## config.mk

```make
export PLATFORM = ihp-sg13g2
export DESIGN_NAME = bus_select_encoder
export DESIGN_NICKNAME = d
export VERILOG_FILES = /design/src/rtl/bus_select_encoder.sv
export SDC_FILE = /design/constraint.sdc
export NUM_CORES = 1
export LEC_CHECK = 0
export BUFFER_PORTS_ARGS = -buffer_cell sg13g2_buf_2
export CORE_AREA = 30 30 169 172
export CTS_BUF_LIST = sg13g2_buf_8
export CTS_CLUSTER_DIAMETER = 200
export DETAILED_ROUTE_END_ITERATION = 10
export DIE_AREA = 0 0 199 202
export PLACE_DENSITY = 0.48
export SLEW_MARGIN = 40
export SYNTH_ARGS = -nofsm -noshare
export SYNTH_HDL_FRONTEND = slang
export SYNTH_SLANG_ARGS = --single-unit
```

## constraint.sdc

```tcl
create_clock -name clk -period 2.05 [get_ports clk]
set_input_delay 0.1025 -clock clk [delete_from_list [all_inputs] [get_ports clk]]
set_output_delay 0.1025 -clock clk [all_outputs]
set_load 0.005 [all_outputs]
```

## src/rtl/bus_select_encoder.sv

```systemverilog
// Registered N-source bus-select encoder with fixed-priority / round-robin arbitration,
// grant locking and no-request / multiple-request flags.
module bus_select_encoder #(
  parameter int          N            = 32,
  parameter int          W            = 5,
  parameter int unsigned DEFAULT_CODE = (32'd1 << W) - 32'd1
) (
  input  logic         clk,
  input  logic         clr,
  input  logic         en,
  input  logic         mode,
  input  logic         lock,
  input  logic [N-1:0] req,
  output logic [W-1:0] sel,
  output logic         valid,
  output logic         multi,
  output logic [W-1:0] ptr
);

  generate
    if ((N < 2) || (N > 256) || ((1 << W) < N)) begin : g_bad_params
      $error("bus_select_encoder: N must be 2..256 and 2**W must be >= N");
    end
  endgenerate

  logic [W-1:0] sel_r, ptr_r;
  logic         valid_r, multi_r;
  logic [W-1:0] sel_nxt_s, ptr_nxt_s;
  logic         valid_nxt_s, multi_nxt_s;
  logic [W-1:0] fixed_idx_s, upper_idx_s, rr_idx_s, rr_ptr_s;
  logic         upper_found_s, lock_hit_s, any_s, multi_s;

  assign any_s   = |req;
  assign multi_s = |(req & (req - {{(N-1){1'b0}}, 1'b1}));

  // Scan requests: lowest set index overall, lowest set index at or above ptr, locked source still requesting
  always_comb begin
    fixed_idx_s   = {W{1'b0}};
    upper_idx_s   = {W{1'b0}};
    upper_found_s = 1'b0;
    lock_hit_s    = 1'b0;
    for (int i = N - 1; i >= 0; i--) begin
      fixed_idx_s   = req[i] ? W'(i) : fixed_idx_s;
      upper_idx_s   = (req[i] && (W'(i) >= ptr_r)) ? W'(i) : upper_idx_s;
      upper_found_s = upper_found_s | (req[i] & (W'(i) >= ptr_r));
      lock_hit_s    = lock_hit_s | (req[i] & (W'(i) == sel_r));
    end
  end

  // A circular search with no hit at or above ptr wraps to the lowest set index
  assign rr_idx_s = upper_found_s ? upper_idx_s : fixed_idx_s;
  assign rr_ptr_s = (rr_idx_s == W'(N - 1)) ? {W{1'b0}} : (rr_idx_s + {{(W-1){1'b0}}, 1'b1});

  // Next-state selection: hold, lock hold, no request, fixed priority or round-robin
  always_comb begin
    sel_nxt_s   = sel_r;
    valid_nxt_s = valid_r;
    multi_nxt_s = multi_r;
    ptr_nxt_s   = ptr_r;
    if (en) begin
      multi_nxt_s = multi_s;
      if (lock && valid_r && lock_hit_s) begin
        sel_nxt_s   = sel_r;
        valid_nxt_s = 1'b1;
      end else if (!any_s) begin
        sel_nxt_s   = W'(DEFAULT_CODE);
        valid_nxt_s = 1'b0;
      end else if (!mode) begin
        sel_nxt_s   = fixed_idx_s;
        valid_nxt_s = 1'b1;
      end else begin
        sel_nxt_s   = rr_idx_s;
        valid_nxt_s = 1'b1;
        ptr_nxt_s   = rr_ptr_s;
      end
    end else begin
      multi_nxt_s = multi_r;
    end
  end

  // State register with synchronous clear
  always_ff @(posedge clk) begin
    if (clr) begin
      sel_r   <= W'(DEFAULT_CODE);
      valid_r <= 1'b0;
      multi_r <= 1'b0;
      ptr_r   <= {W{1'b0}};
    end else begin
      sel_r   <= sel_nxt_s;
      valid_r <= valid_nxt_s;
      multi_r <= multi_nxt_s;
      ptr_r   <= ptr_nxt_s;
    end
  end

  assign sel   = sel_r;
  assign valid = valid_r;
  assign multi = multi_r;
  assign ptr   = ptr_r;

endmodule

```

## ihp-sg13g2_excerpts/config.mk

```make
# Some lines of ihp-sg13g2/config.mk
# A value set with ?= is a default, which the design's own settings replace.
export DONT_USE_CELLS += \
sg13g2_lgcp_1 \
sg13g2_sighold \
sg13g2_slgcp_1 \
sg13g2_dfrbp_2
export IO_PLACER_V ?= Metal2
export IO_PLACER_H ?= Metal3
export CORE_MARGIN ?= 17.5
export PLACE_DENSITY ?= 0.65
export MIN_ROUTING_LAYER    ?= Metal2
export MAX_ROUTING_LAYER    ?= Metal5
```

## ihp-sg13g2_excerpts/tech.lef

```lef
# Some lines of ihp-sg13g2/lef/sg13g2_tech.lef
LAYER Metal2
  TYPE ROUTING ;
  DIRECTION VERTICAL ;
  PITCH 0.48 ;
  WIDTH 0.20 ;
END Metal2
LAYER Metal3
  TYPE ROUTING ;
  DIRECTION HORIZONTAL ;
  PITCH 0.42 ;
  WIDTH 0.20 ;
END Metal3
LAYER Metal4
  TYPE ROUTING ;
  DIRECTION VERTICAL ;
  PITCH 0.48 ;
  WIDTH 0.20 ;
END Metal4
LAYER Metal5
  TYPE ROUTING ;
  DIRECTION HORIZONTAL ;
  PITCH 0.42 ;
  WIDTH 0.20 ;
END Metal5
# Some lines of ihp-sg13g2/lef/sg13g2_stdcell.lef
SITE CoreSite
  CLASS CORE ;
  SIZE 0.48 BY 3.78 ;
END CoreSite
```

## ihp-sg13g2_excerpts/setRC.tcl

```tcl
# Some lines of ihp-sg13g2/setRC.tcl
# kohm/um and pF/um, for estimates until the routed wires are extracted.
set_layer_rc -layer Metal2 -resistance 2.53519E-03 -capacitance 1.69121E-04
set_layer_rc -layer Metal3 -resistance 1.54329E-03 -capacitance 1.82832E-04
set_layer_rc -layer Metal4 -resistance 6.31424E-04 -capacitance 1.66454E-04
set_layer_rc -layer Metal5 -resistance 6.84051E-04 -capacitance 8.57431E-05
set_wire_rc -signal -resistance 2.07259E-03 -capacitance 1.73072E-04
set_wire_rc -clock -resistance 2.48603E-03 -capacitance 1.44812E-04
```

## ihp-sg13g2_excerpts/cells.lib

```liberty
/* Excerpt of the cell library that the flow read, with its values unchanged. It holds, for a
   selection of cell families, the type with the most total area after synthesis (run 1). It also
   covers part of the worst setup path after layout (run 1). Delay tables are given for some arcs of
   that path. Where several tables fit an arc's edges, the slowest sets its delay; tables that set
   no delay on this path are left out. Other cells, attributes and tables are omitted. */
/* ihp-sg13g2/lib/sg13g2_stdcell_typ_1p20V_25C.lib */
library (sg13g2_stdcell_typ_1p20V_25C) {
  delay_model : table_lookup;
  capacitive_load_unit (1,pf);
  leakage_power_unit : "1pW";
  time_unit : "1ns";
  voltage_unit : "1V";
  nom_temperature : 25;
  nom_voltage : 1.2;
  operating_conditions (sg13g2_stdcell_typ_1p20V_25C) {
    process : 1;
    temperature : 25;
    voltage : 1.2;
  }
  lu_table_template (TIMING_DELAY_7x7ds1) {
    variable_1 : input_net_transition;
    variable_2 : total_output_net_capacitance;
  }
  cell (sg13g2_a221oi_1) {
    area : 14.5152;
    cell_leakage_power : 157.856;
    pin (Y) {
      direction : "output";
      function : "!((A1*A2)+(B1*B2)+C1)";
      max_capacitance : 0.3;
    }
    pin (A1) {
      direction : "input";
      capacitance : 0.00296655;
    }
    pin (A2) {
      direction : "input";
      capacitance : 0.00300247;
    }
    pin (B1) {
      direction : "input";
      capacitance : 0.00292453;
    }
    pin (B2) {
      direction : "input";
      capacitance : 0.00302059;
    }
    pin (C1) {
      direction : "input";
      capacitance : 0.0028559;
    }
  }
  cell (sg13g2_buf_2) {
    area : 9.072;
    pin (X) {
      direction : "output";
      function : "A";
      max_capacitance : 0.6;
      timing () {
        related_pin : "A";
        timing_sense : positive_unate;
        timing_type : combinational;
        cell_rise (TIMING_DELAY_7x7ds1) {
          index_1 ("0.0186, 0.0966, 0.174, 0.3294, 0.6408, 1.263, 2.5074");
          index_2 ("0.001, 0.0468, 0.078, 0.1296, 0.216, 0.36, 0.6");
          values ( \
            "0.0560683, 0.126202, 0.169967, 0.241918, 0.362315, 0.562233, 0.895548", \
            "0.0935084, 0.164723, 0.20844, 0.280341, 0.400506, 0.601202, 0.934418", \
            "0.117733, 0.190429, 0.234213, 0.306203, 0.42641, 0.626761, 0.960431", \
            "0.152792, 0.229717, 0.272788, 0.344359, 0.46425, 0.664215, 0.997503", \
            "0.200937, 0.287749, 0.330368, 0.401223, 0.520785, 0.719891, 1.05289", \
            "0.26609, 0.368462, 0.411913, 0.48229, 0.601108, 0.800279, 1.13212", \
            "0.354724, 0.48041, 0.528316, 0.600564, 0.719995, 0.917843, 1.24889" \
          );
        }
      }
    }
    pin (A) {
      direction : "input";
      capacitance : 0.00261926;
    }
  }
  cell (sg13g2_dfrbpq_1) {
    area : 48.9888;
    cell_leakage_power : 510.516;
    pin (Q) {
      direction : "output";
      function : "IQ";
      max_capacitance : 0.3;
    }
    pin (CLK) {
      direction : "input";
      capacitance : 0.00276968;
    }
    pin (D) {
      direction : "input";
      capacitance : 0.00141962;
    }
    pin (RESET_B) {
      direction : "input";
      capacitance : 0.00508666;
    }
    ff (IQ,IQN) {
      clear : "RESET_B'";
      clocked_on : "CLK";
      next_state : "D";
    }
  }
  cell (sg13g2_mux2_2) {
    area : 19.9584;
    pin (X) {
      direction : "output";
      function : "(!S*A0)+(S*A1)";
      max_capacitance : 0.6;
      timing () {
        related_pin : "S";
        timing_sense : negative_unate;
        timing_type : combinational;
        when : "(A0 * !A1)";
        cell_fall (TIMING_DELAY_7x7ds1) {
          index_1 ("0.0186, 0.0966, 0.174, 0.3294, 0.6408, 1.263, 2.5074");
          index_2 ("0.001, 0.0468, 0.078, 0.1296, 0.216, 0.36, 0.6");
          values ( \
            "0.15996, 0.238554, 0.27659, 0.335951, 0.43254, 0.592519, 0.858846", \
            "0.193317, 0.272163, 0.310003, 0.369416, 0.466192, 0.626262, 0.892759", \
            "0.214624, 0.293276, 0.331283, 0.390525, 0.48729, 0.647503, 0.913652", \
            "0.245266, 0.323874, 0.36169, 0.42102, 0.517797, 0.677954, 0.944068", \
            "0.28999, 0.36845, 0.406695, 0.465923, 0.56268, 0.722743, 0.98889", \
            "0.352524, 0.431608, 0.469421, 0.528779, 0.62552, 0.785975, 1.05203", \
            "0.437078, 0.517357, 0.555379, 0.61486, 0.71183, 0.872073, 1.13843" \
          );
        }
      }
    }
    pin (A0) {
      direction : "input";
      capacitance : 0.00277208;
    }
    pin (A1) {
      direction : "input";
      capacitance : 0.00287527;
    }
    pin (S) {
      direction : "input";
      capacitance : 0.00504218;
    }
  }
  cell (sg13g2_nand3_1) {
    area : 9.072;
    pin (Y) {
      direction : "output";
      function : "!(A*B*C)";
      max_capacitance : 0.3;
      timing () {
        related_pin : "A";
        timing_sense : negative_unate;
        timing_type : combinational;
        cell_fall (TIMING_DELAY_7x7ds1) {
          index_1 ("0.0186, 0.0966, 0.174, 0.3294, 0.6408, 1.263, 2.5074");
          index_2 ("0.001, 0.0234, 0.039, 0.0648, 0.108, 0.18, 0.3");
          values ( \
            "0.0439296, 0.180243, 0.273306, 0.426913, 0.684112, 1.11264, 1.82685", \
            "0.0694206, 0.217081, 0.310674, 0.464647, 0.722055, 1.15111, 1.86538", \
            "0.0856332, 0.252329, 0.347774, 0.502035, 0.759518, 1.18809, 1.90242", \
            "0.108146, 0.311207, 0.416124, 0.575859, 0.834069, 1.2623, 1.97746", \
            "0.140848, 0.401689, 0.527262, 0.708536, 0.98259, 1.41476, 2.12781", \
            "0.187646, 0.531913, 0.692326, 0.915855, 1.23504, 1.70455, 2.43509", \
            "0.254861, 0.712685, 0.926169, 1.21319, 1.61689, 2.17871, 2.99382" \
          );
        }
      }
    }
    pin (A) {
      direction : "input";
      capacitance : 0.00287977;
    }
    pin (B) {
      direction : "input";
      capacitance : 0.00300949;
    }
    pin (C) {
      direction : "input";
      capacitance : 0.00297917;
    }
  }
  cell (sg13g2_o21ai_1) {
    area : 9.072;
    cell_leakage_power : 126.64;
    pin (Y) {
      direction : "output";
      function : "!((A1+A2)*B1)";
      max_capacitance : 0.3;
    }
    pin (A1) {
      direction : "input";
      capacitance : 0.00337155;
    }
    pin (A2) {
      direction : "input";
      capacitance : 0.0033406;
    }
    pin (B1) {
      direction : "input";
      capacitance : 0.00320963;
    }
  }
}
```

# Cells and area after synthesis (run 1), for the excerpt's cell types
# synth_cell_usage
cell	count	total_area_um2
dfrbpq_1	12	587.9
o21ai_1	52	471.7
a221oi_1	25	362.9
nand3_1	28	254.0
buf_2	10	90.7
mux2_2	2	39.9
other types (33)	387	3827.7
total	516	5634.8

# Slew, load and delay along the final worst setup path (run 1)
# Loads are pin plus wire capacitance. Wire resistance can move a delay away from a plain table lookup.
# layout_launch
path_type	register to register
launch_clk_at_ns	0.1286
# layout_arcs
cell	arc	edge_in_out	input_wire_delay_ns	in_slew_ns	fanout	output_load_pF	cell_delay_ns	t_out_ns
dfrbpq_2	CLK to Q	rise to rise	0.0000	0.0294	6	0.0329	0.2221	0.3508
nand3_1	A to Y	rise to fall	0.0007	0.0774	1	0.0070	0.1016	0.4531
buf_2	A to X	fall to fall	0.0001	0.0863	4	0.0177	0.1152	0.5684
buf_1	A to X	fall to fall	0.0001	0.0405	1	0.0051	0.0721	0.6407
o21ai_1	A1 to Y	fall to rise	0.0001	0.0261	2	0.0078	0.1170	0.7578
buf_1	A to X	rise to rise	0.0001	0.1168	1	0.0049	0.1000	0.8578
and3_1	C to X	rise to rise	0.0001	0.0330	2	0.0114	0.1433	1.0012
and4_1	B to X	rise to rise	0.0001	0.0631	2	0.0133	0.1900	1.1913
and3_2	A to X	rise to rise	0.0002	0.0792	3	0.0150	0.1661	1.3576
a221oi_1	B2 to Y	rise to fall	0.0002	0.0554	2	0.0075	0.0924	1.4502
a221oi_1	A2 to Y	fall to rise	0.0001	0.0988	1	0.0035	0.1716	1.6219
buf_2	A to X	rise to rise	0.0000	0.1151	5	0.0264	0.1387	1.7606
mux2_2	S to X	rise to fall	0.0003	0.0653	1	0.0063	0.1889	1.9498
nand2_2	A to Y	fall to rise	0.0001	0.0418	1	0.0044	0.0314	1.9813
# layout_path_end
t_arrival_ns	1.9814
required_ns	2.0602
path_slack_ns	0.0789

==> out/metrics.csv, run 1 <==
metric;value;unit
dr_total_vias;4022;
design.die.area;0.04020;sq mm
gp_congestion;0.5303;
end_kind;flip-flop;
slew_violations;0;
post_route_cells_drive_above_1_share;0.1580;
outcome;complete, no violations;
tritoncts.num_buffers;3;
critical-path-slowest-cell;sg13g2_dfrbpq_2;
worst_pin_slew;323.1;ps
coreArea;0.01940;sq mm
grt_pass1_wl;26850;um
final_min_period_over_clock_period;0.9615;
worst-endpoint-required;2060;ps
n_tap_cell;0;
timing.critical_path.cells;nand3_1, buf_2, buf_1, o21ai_1, buf_1, and3_1, and4_1, and3_2, a221oi_1, a221oi_1, buf_2, mux2_2, nand2_2;
finish.instance_area;0.006145;sq mm
synth.yosys.seq_area_share;0.1043;
std_cell_rows;37;
timing.clock.skew;1.698;ps
wl_per_cell;30.60;um
overflow;0;
hold_viol;0;
initial_core_util;0.2905;
cts-root-buf;sg13g2_buf_8;
detailedRoute.firstIterationViolations;298;
diodes;0;
antenna_violating_nets_post_route;0;
critical_path.max_fanout;6;
worstSetupStartpointType;flip-flop;
syn_area;0.005636;sq mm
routed_wl;18210;um
firstDrtPassIters;4;
worst-endpoint-arrival;1980;ps
rr_worst_depth;13;
post-route-util;0.3167;
placed_area;0.005899;sq mm
number_of_levels_the_h_tree_was_split_into;1;
max_cap_viol_count;0;
synth_cell_types;39;
number_of_max_fanout_violations_in_the_final_report;0;
globalRouteTotalUtil;0.05775;
postSynthAreaPerCell;10.92;sq um
rsz0062_at_grt;true;
relative_max_transition_margin;0.8711;
detailed_place_hpwl;15420;um
clock_pin_slew_of_the_registers_on_the_worst_case_setup_and_hold_paths;30;ps
via_per_inst;6.760;
post-route-min-period;1971;ps
power.static_leakage;829.9;nW
io_buffers;48;
nets;634;
drc;0;
grt_max_degree;9;
timing.hold.worst.class;in2reg;
fmaxAchievable;507.3;MHz
area_growth_syn_to_layout;9.047;%
crit_type;reg2reg;
number_of_antenna_violations_at_the_first_check_in_global_routing;0;
top_ports;49;
timing.final.setup_violations;0;
cp_max_stage_delay;220;ps
cts_tree;built;
power.density;147.8;mW/mm^2
ys_seq_elements;12;
clock_tree.buffer_depth;2;
die_w;199;um
ir_worst_vdd;3.848;mV
syn-instance-count;516;
yosys_most_used_dff;sg13g2_dfrbpq_1;
grt_pass1_vias;3850;
tns;0;ps
placed_cell_count;580;
fin_cells;595;
synth_warnings;1;
die_h;202;um
timing.hold.worst_path_depth;2;
p_total;908.5;uW
worst_skew_pair.late_latency;130;ps
cts_num_sinks;12;
## cell usage after synthesis (7+ instances only)
| cell type | n | share of area |
|---|---|---|
| sg13g2_nand3_1 | 28 | 0.045 |
| sg13g2_buf_2 | 10 | 0.016 |
| sg13g2_nor4_1 | 11 | 0.021 |
| sg13g2_or2_1 | 12 | 0.019 |
| sg13g2_nand3b_1 | 9 | 0.020 |
| sg13g2_and3_1 | 7 | 0.016 |
| sg13g2_nand4_1 | 15 | 0.029 |
| sg13g2_a221oi_1 | 25 | 0.064 |
| sg13g2_nand2b_1 | 20 | 0.032 |
| sg13g2_nor3_1 | 15 | 0.024 |
| sg13g2_and2_1 | 19 | 0.031 |
| sg13g2_dfrbpq_1 | 12 | 0.10 |
| sg13g2_a22oi_1 | 18 | 0.035 |
| sg13g2_a21o_1 | 15 | 0.034 |
| sg13g2_buf_1 | 27 | 0.035 |
| sg13g2_inv_1 | 32 | 0.031 |
| sg13g2_a21oi_1 | 35 | 0.056 |
| sg13g2_buf_4 | 9 | 0.023 |
| sg13g2_nand2_1 | 38 | 0.049 |
| sg13g2_o21ai_1 | 52 | 0.084 |
| sg13g2_nor2b_1 | 22 | 0.035 |
| sg13g2_buf_8 | 9 | 0.038 |
| sg13g2_nor2_1 | 40 | 0.052 |
## kinds of logic (layout without fill, tap and decap cells)
group	Yosys count	after routing	synth area share
AND/OR/NAND/NOR	260	260	0.4337
multiplexers	8	8	0.02640
AO/OA/AOI/OAI	146	146	0.2755
flip-flops	12	12	0.1043
other	1	12	0.001288
buffers and inverters	89	157	0.1587
## critical path: cells and delay by family, from the launching register on
kind / cells / cell delay [ps]
and+or+nand+nor: 5 / 630
buffers and inverters: 4 / 430
AOI/OAI and AO/OA: 3 / 380
DFF: 1 / 220
muxes: 1 / 190
## per-stage QoR
stage	hold WS (ps)	setup slack, ps
final	111.4	78.87
after global placement	254.2	34.54
after floorplan	241.4	285.8
after detailed placement	252.8	13.50
after global routing	120.0	-19.44
after CTS	108.9	20.00
## final cells by class
class | instances | area, sq um
clock buffer | 3 | 70.76
fill | 1424 | 13260
inverter | 32 | 174.2
multi-input combinational | 414 | 4173
sequential | 12 | 596.9
tie | 12 | 87.09
timing repair buffer | 122 | 1043
## per-layer routing
layer | track usage | vias to the layer above | wire [um]
Metal2 | 0.1443 | 1856 | 9213
Metal1 | - | 1991 | -
Metal4 | 0.0002150 | 0 | 1043
Metal3 | 0.09150 | 175 | 7950
Metal5 | 0 | - | 0
## registers in the layout, indices dropped and copies added (netlist names)
| register | count |
|---|---|
| valid | 1 |
| sel | 5 |
| multi | 1 |
| ptr | 5 |
## repair_timing
action | CTS | global route
resized for setup | 1 | 25
setup buffers | 0 | 12
pin swaps | 0 | 14
hold endpoints to repair | 0 | 0
setup endpoints to repair | 1 | 7
hold buffers | 0 | 0
## worst paths after layout
path         slack (ps)                   to                start
max reg2reg          80  ptr[4]$_SDFFE_PP0P_  ptr[3]$_SDFFE_PP0P_
min                 110  ptr[0]$_SDFFE_PP0P_                  clr
max                  80  ptr[4]$_SDFFE_PP0P_  ptr[3]$_SDFFE_PP0P_
min reg2reg         340   multi$_SDFFE_PP0P_   multi$_SDFFE_PP0P_
## power breakdown
part,switching [mW],internal [mW]
combinational,0.232,0.159
clock,0.0613,0.108
sequential,0.0172,0.330
total,0.311,0.597
## cell usage in the layout (no fill, tap or decap), types with 22 or more instances in the layout
cell type        instances
sg13g2_a21oi_1          33
sg13g2_a221oi_1         25
sg13g2_buf_1            58
sg13g2_buf_2            58
sg13g2_inv_1            32
sg13g2_nand2_1          37
sg13g2_nand3_1          28
sg13g2_nor2_1           39
sg13g2_nor2b_1          22
sg13g2_o21ai_1          52
(Power assumes the default switching activity.)
==> run 2, diff against run 1 <==
- GPL_TIMING_DRIVEN: not set -> 0
==> run 2 against run 1 <==
Effect of this change:
- the flow now finishes with violations (negative setup slack)
- clock power about the same
- register-to-register slack lost 150 ps
- maximum frequency decreased by 7.1%
- largest power group unchanged
- die area stayed put
- clock skew is 0.88 ps lower
- critical endpoint unchanged
- total power increased by 8.6%
- largest cell class unchanged
- sequential share of layout area down 1.0 points
- first-iteration DRC count fell by 13%
- global-route usage increased by 0.49 points
- critical path depth is 5 higher
==> out/metrics.csv, run 2 (synthesized netlist as in run 1, its figures left out) <==
metric;value;unit;change
failed_checks;negative setup slack;;
cts_hold_repair.buffers;0;;unchanged
startpoint_of_the_worst_register_to_register_path;ptr[2]$_SDFFE_PP0P_;;was ptr[3]$_SDFFE_PP0P_
highest_count_cells_in_the_layout_ignoring_fill_and_taps;sg13g2_buf_1, sg13g2_o21ai_1, sg13g2_buf_2;;was sg13g2_buf_2, sg13g2_buf_1, sg13g2_o21ai_1
crit_type;reg2reg;;unchanged
critical_path.max_fanout;8;;was 6
sequential_cell_area;596.9;sq um;unchanged
worst-r2r-setup-slack;-70;ps;was 80 ps
worstSetupStartpointType;flip-flop;;unchanged
worst-endpoint-required;2060;ps;about the same
cts_tree;built;;unchanged
globalRouteTotalUtil;0.06263;;was 0.05775
power_internal;650.4;uW;was 596.9 uW
tritoncts.num_buffers;3;;unchanged
timing.hold.worst.class;in2reg;;unchanged
routed_wl;20050;um;was 18210 um
std_cell_rows;37;;unchanged
grt_pass1_wl;28890;um;was 26850 um
area_growth_syn_to_layout;22.05;%;was 9.047%
coreArea;0.01940;sq mm;unchanged
overflow;0;;unchanged
fin_ws;-72.22;ps;was 78.87 ps
power.share.combinational;0.482;;was 0.431
worstPathBufferInverterCount;9;;was 4
final_min_period_over_clock_period;1.035;;was 0.9615
wirelength_metal2;9760;um;was 9213 um
design.die.area;0.04020;sq mm;unchanged
fmaxAchievable;471.2;MHz;was 507.3 MHz
io_buffers;18;;was 48
pwr-share-seq;0.346;;was 0.382
topRoutingLayerUsed;Metal5;;was Metal4
number_of_max_fanout_violations_in_the_final_report;0;;unchanged
timing.critical_path.cells;buf_16, buf_16, buf_8, buf_16, nand3_1, nand4_1, buf_1, o21ai_1, a221oi_1, buf_2, buf_1, o21ai_1, nand4_1, a221oi_1, buf_2, buf_1, mux2_2, nand2_2;;was nand3_1, buf_2, buf_1, o21ai_1, buf_1, and3_1, and4_1, and3_2, a221oi_1, a221oi_1, buf_2, mux2_2, nand2_2
power.static_leakage;805.6;nW;was 829.9 nW
relative_max_transition_margin;0.8336;;was 0.8711
cts_num_sinks;12;;unchanged
path_delay_family;buffers and inverters;;was simple AND/OR/NAND/NOR gates
post-route-min-period;2122;ps;was 1971 ps
hold_viol;0;;unchanged
diodes;0;;unchanged
timing.clock.skew;0.8185;ps;was 1.698 ps
n_tap_cell;0;;unchanged
dr_total_vias;4330;;was 4022
timing.final.setup_violations;5;;was 0
worst_skew_pair.late_latency;130;ps;about the same
antenna_violating_nets_post_route;0;;unchanged
multi_input_area;0.004204;sq mm;was 0.004173 sq mm
drc;0;;unchanged
worst-endpoint-arrival;2130;ps;was 1980 ps
wl_metal3;8820;um;was 7950 um
p_switching;335.3;uW;was 310.8 uW
power.density;143.4;mW/mm^2;was 147.8 mW/mm^2
number_of_antenna_violations_at_the_first_check_in_global_routing;0;;unchanged
end_kind;flip-flop;;unchanged
layout_commonest_cell;sg13g2_buf_1;;
via_per_inst;6.819;;was 6.760
top_ports;49;;unchanged
cts-root-buf;sg13g2_buf_8;;unchanged
detailed_place_hpwl;15980;um;was 15420 um
p_total;986.6;uW;was 908.5 uW
tns;-169.8;ps;was 0 ps
worst_pin_slew;417.3;ps;was 323.1 ps
crit_path_start;ptr[2]$_SDFFE_PP0P_;;was ptr[3]$_SDFFE_PP0P_
worstHoldStart;clr;;unchanged
detailroute.wirelength.metal4;1458;um;was 1043 um
gp_congestion;0.5300;;was 0.5303
num-fill-cells;1373;;was 1424
ir_worst_vdd;3.118;mV;was 3.848 mV
grt_pass1_vias;4057;;was 3850
slew_violations;0;;unchanged
initial_core_util;0.2905;;unchanged
firstDrtPassIters;5;;was 4
die_w;199;um;unchanged
post_route_cells_drive_above_1_share;0.1795;;was 0.1580
netSwitchingFraction;0.3399;;was 0.3421
outcome;complete, but fails checks;;was complete, no violations
clock_power_frac;0.172;;was 0.187
detailedRoute.firstIterationViolations;259;;was 298
rsz0062_at_grt;true;;unchanged
cp_max_stage_delay;200;ps;was 220 ps
nets;674;;was 634
grt_max_degree;9;;unchanged
post-route-util;0.3545;;was 0.3167
critical-path-slowest-cell;sg13g2_dfrbpq_2;;unchanged
pre_cts_ws;-437.2;ps;was 13.50 ps
die_h;202;um;unchanged
clock_pin_slew_of_the_registers_on_the_worst_case_setup_and_hold_paths;30;ps;about the same
max_cap_viol_count;0;;unchanged
wl_per_cell;31.58;um;was 30.60 um
clock_tree.buffer_depth;2;;unchanged
number_of_levels_the_h_tree_was_split_into;1;;unchanged
-- run 2: cell count changes in the layout (fill, tap and decap cells not counted), sizes merged --
cell	previous run	this run
buf	125	165
-- run 2: final timing paths --
check	end	cells past startpoint
worst min register to register	multi$_SDFFE_PP0P_	2
worst max register to register	ptr[4]$_SDFFE_PP0P_	18
worst min-delay path	ptr[0]$_SDFFE_PP0P_	2
worst max-delay path	ptr[4]$_SDFFE_PP0P_	18
-- run 2: per-stage QoR --
stage / hold WS, ps / area [sq um] / instances
after floorplan: 241.4 / 5715 / 527
after global placement: 338.4 / 5879 / 545
after detailed placement: 272.8 / 6082 / 573
after CTS: 129.8 / 6450 / 603
after global routing: 163.5 / 6878 / 635
final: 134.9 / 6878 / 635
-- run 2: what timing repair did --
action	4_1_cts	5_1_grt
setup buffers	28	35
endpoints found under the setup margin	10	10
pin swaps	20	35
gates resized for setup	28	32
-- run 2: final cells by class --
cell class              instances  area share
plain buffers                  54     0.09523
clock buffers                   3     0.01029
inverters                      32     0.02559
multi-input cells             414      0.6112
flip-flops and latches         12     0.08678
tie cells                      12     0.01266
repair buffers                108      0.1583
-- run 2: power groups by stage --
stage	Clock (mW)	Combinational, mW	Sequential (mW)
after floorplan	0	0.283	0.339
after global placement	0	0.392	0.341
after detailed placement	0	0.407	0.342
after CTS	0.174	0.425	0.340
after global routing	0.182	0.517	0.343
final	0.170	0.475	0.341
-- run 2: per-layer routing --
metal	up-vias	GRT usage
Metal3	227	0.09995
Metal1	2076	-
Metal4	2	0.002150
Metal5	-	0
Metal2	2025	0.1536
==> run 3, diff against run 2 <==
- ABC_AREA: not set -> 1
- CORE_AREA: 30 30 169 172 -> 30 30 151 154
- DIE_AREA: 0 0 199 202 -> 0 0 181 184
- PLACE_DENSITY: 0.48 -> 0.49
==> run 3 against run 2 <==
Effect of this change:
- worst hold slack better by 28 ps
- setup slack worse by 240 ps
- cell count down 8.7%
- the run still ends with negative setup slack unresolved
- maximum frequency down 10%
- clock skew up 2.8 ps
- critical path type unchanged
==> out/metrics.csv, run 3 <==
metric;value;unit;change
initial_core_util;0.2954;;was 0.2905
worst-endpoint-arrival;2380;ps;was 2130 ps
ys_seq_elements;12;;unchanged
fin_cells;580;;was 635
pre_cts_ws;-552.1;ps;was -437.2 ps
post_synth_most_frequent_cells;sg13g2_nand2_1, sg13g2_inv_1, sg13g2_nor2_1, sg13g2_o21ai_1, sg13g2_nand3_1;;was sg13g2_o21ai_1, sg13g2_nor2_1, sg13g2_nand2_1, sg13g2_a21oi_1, sg13g2_inv_1
detailroute.wirelength.metal4;886;um;was 1458 um
cp_max_stage_delay;220;ps;was 200 ps
outcome;complete, but fails checks;;unchanged
startpoint_of_the_worst_register_to_register_path;ptr[1]$_SDFFE_PP0P_;;was ptr[2]$_SDFFE_PP0P_
synthDominantAreaCellType;sg13g2_dfrbpq_1;;unchanged
wl_metal3;5743;um;was 8820 um
worst-r2r-setup-slack;-310;ps;was -70 ps
worst-endpoint-required;2070;ps;was 2060 ps
timing.clock.skew;3.577;ps;was 0.8185 ps
path_delay_family;simple AND/OR/NAND/NOR gates;;was buffers and inverters
post_route_cells_drive_above_1_share;0.2034;;was 0.1795
cts_hold_repair.buffers;0;;unchanged
detailedRoute.firstIterationViolations;203;;was 259
synth.yosys.seq_area_share;0.1365;;was 0.1043
slew_violations;0;;unchanged
grt_max_degree;9;;unchanged
hold_end;valid$_SDFFE_PP0P_;;was ptr[0]$_SDFFE_PP0P_
io_buffers;47;;was 18
finish.instance_area;0.005412;sq mm;was 0.006878 sq mm
placed_cell_count;523;;was 573
synth.most_common_cell;sg13g2_nand2_1;;was sg13g2_o21ai_1
nets;618;;was 674
firstDrtPassIters;5;;unchanged
timing.hold.worst.class;in2reg;;unchanged
routed_wl;14350;um;was 20050 um
timing.hold.worst_path_depth;2;;unchanged
failed_checks;negative setup slack;;unchanged
timing.final.setup_violations;8;;was 5
synthDominantCellAreaShare;0.1365;;was 0.1043
globalRouteTotalUtil;0.05639;;was 0.06263
grt_pass1_wl;21510;um;was 28890 um
placed_area;0.004848;sq mm;was 0.006082 sq mm
fin_ws;-311.6;ps;was -72.22 ps
power.static_leakage;576.0;nW;was 805.6 nW
crit_type;reg2reg;;unchanged
synthTopCellsByArea;sg13g2_dfrbpq_1, sg13g2_nand2_1, sg13g2_nor2_1;;was sg13g2_dfrbpq_1, sg13g2_o21ai_1, sg13g2_a221oi_1
postSynthAreaPerCell;9.340;sq um;was 10.92 sq um
via_per_inst;5.791;;was 6.819
cts_num_sinks;12;;unchanged
number_of_max_fanout_violations_in_the_final_report;0;;unchanged
rsz0062_at_grt;true;;unchanged
number_of_antenna_violations_at_the_first_check_in_global_routing;0;;unchanged
ir_worst_vdd;2.441;mV;was 3.118 mV
power.density;175.6;mW/mm^2;was 143.4 mW/mm^2
post-route-min-period;2362;ps;was 2122 ps
final_min_period_over_clock_period;1.152;;was 1.035
overflow;0;;unchanged
worstSetupStartpointType;flip-flop;;unchanged
fmaxAchievable;423.4;MHz;was 471.2 MHz
drc;0;;unchanged
critical-path-slowest-cell;sg13g2_dfrbpq_2;;unchanged
grt_pass1_vias;3183;;was 4057
std_cell_rows;32;;was 37
diodes;0;;unchanged
critical_register_to_register_path_endpoint;ptr[4]$_SDFFE_PP0P_;;unchanged
worst_pin_slew;344.0;ps;was 417.3 ps
die_h;184;um;was 202 um
syn_area;0.004306;sq mm;was 0.005636 sq mm
n_tap_cell;0;;unchanged
highest_count_cells_in_the_layout_ignoring_fill_and_taps;sg13g2_inv_1, sg13g2_nand2_1, sg13g2_nor2_1;;was sg13g2_buf_1, sg13g2_o21ai_1, sg13g2_buf_2
cts_tree;built;;unchanged
synth_cell_types;31;;was 39
max_cap_viol_count;0;;unchanged
die_w;181;um;was 199 um
clock_tree.buffer_depth;2;;unchanged
wirelength_metal2;7705;um;was 9760 um
gp_congestion;0.5063;;was 0.5300
worst_skew_pair.late_latency;130;ps;about the same
wl_per_cell;24.74;um;was 31.58 um
hold_viol;0;;unchanged
worstHoldStart;en;;was clr
synth_warnings;1;;unchanged
relative_max_transition_margin;0.8628;;was 0.8336
path_common_cell;sg13g2_nand2_2;;
syn-instance-count;461;;was 516
dr_total_vias;3359;;was 4330
worstPathBufferInverterCount;1;;was 9
coreArea;0.01457;sq mm;was 0.01940 sq mm
num-fill-cells;1068;;was 1373
critical_path.max_fanout;4;;was 8
area_growth_syn_to_layout;25.71;%;was 22.05%
detailed_place_hpwl;11870;um;was 15980 um
layout_commonest_cell;sg13g2_inv_1;;was sg13g2_buf_1
end_kind;flip-flop;;unchanged
tritoncts.num_buffers;3;;unchanged
number_of_levels_the_h_tree_was_split_into;1;;unchanged
antenna_violating_nets_post_route;0;;unchanged
clock_pin_slew_of_the_registers_on_the_worst_case_setup_and_hold_paths;30;ps;about the same
cts-root-buf;sg13g2_buf_8;;unchanged
design.die.area;0.03330;sq mm;was 0.04020 sq mm
yosys_most_used_dff;sg13g2_dfrbpq_1;;unchanged
top_ports;49;;unchanged
rr_worst_depth;42;;was 18
run 3: layout make-up:
cell class | instances | area [sq um] | area share
tie | 12 | 87.09 | 0.01609
multi-input combinational | 358 | 3221 | 0.5950
timing repair buffer | 106 | 905.4 | 0.1673
buffer | 8 | 76.20 | 0.01408
clock inverter | 1 | 5.443 | 0.001006
inverter | 80 | 450.0 | 0.08314
sequential | 12 | 596.9 | 0.1103
clock buffer | 3 | 70.76 | 0.01307
run 3: timing repair:
action	4_1_cts	5_1_grt
endpoints found under the setup margin	9	9
pin swaps	23	16
setup buffers	48	10
resized for setup	22	6
run 3: stage by stage:
stage | total power, mW | setup TNS (ps) | util | hold WS [ps]
floorplan | 0.5857 | -173.2 | - | 178.6
global placement | 0.7115 | -1851 | 0.3307 | 287.5
detailed placement | 0.7172 | -3096 | 0.3327 | 304.4
CTS | 0.9401 | -1398 | 0.3662 | 159.3
global route | 1.010 | -3509 | 0.3714 | 169.8
finish | 0.9505 | -1752 | 0.3714 | 162.9
run 3: worst reg2reg max path, delay by kind of cell (launching register included):
kind | cells | stage delay (ps)
flip-flops | 1 | 220
AND/OR/NAND/NOR | 41 | 1980
buffers and inverters | 1 | 80
run 3: cells by family (layout without fill, tap and decap cells):
kind of cell | Yosys count | after routing | share of synthesized area
other cells | 1 | 12 | 0.001686
xor+xnor | 3 | 3 | 0.01011
buf+inv | 90 | 198 | 0.1290
flops | 12 | 12 | 0.1365
compound gates | 86 | 86 | 0.1883
simple gates | 269 | 269 | 0.5344
run 3: worst max path at each step:
stage / start / slack [ps] / endpoint / depth (start not counted)
final: ptr[1]$_SDFFE_PP0P_ / -310 / ptr[4]$_SDFFE_PP0P_ / 42
after floorplan: ptr[3]$_SDFFE_PP0P_ / -80 / ptr[4]$_SDFFE_PP0P_ / 40
after detailed placement: ptr[4]$_SDFFE_PP0P_ / -550 / ptr[4]$_SDFFE_PP0P_ / 37
after global routing: ptr[0]$_SDFFE_PP0P_ / -540 / ptr[4]$_SDFFE_PP0P_ / 41
after CTS: ptr[3]$_SDFFE_PP0P_ / -270 / ptr[4]$_SDFFE_PP0P_ / 41
after global placement: ptr[4]$_SDFFE_PP0P_ / -380 / ptr[4]$_SDFFE_PP0P_ / 36
run 3: metal layers:
metal / track usage / part of all wire / up-vias
Metal5: 0 / 0.0010 / -
Metal3: 0.07995 / 0.40 / 128
Metal2: 0.1539 / 0.54 / 1497
Metal1: - / - / 1732
Metal4: 0.0008020 / 0.062 / 2
run 3: power by group:
part	internal [mW]	total [mW]	switching (mW)
sequential	0.335	0.347	0.0120
clock	0.110	0.180	0.0694
combinational	0.165	0.424	0.259
total	0.610	0.951	0.340
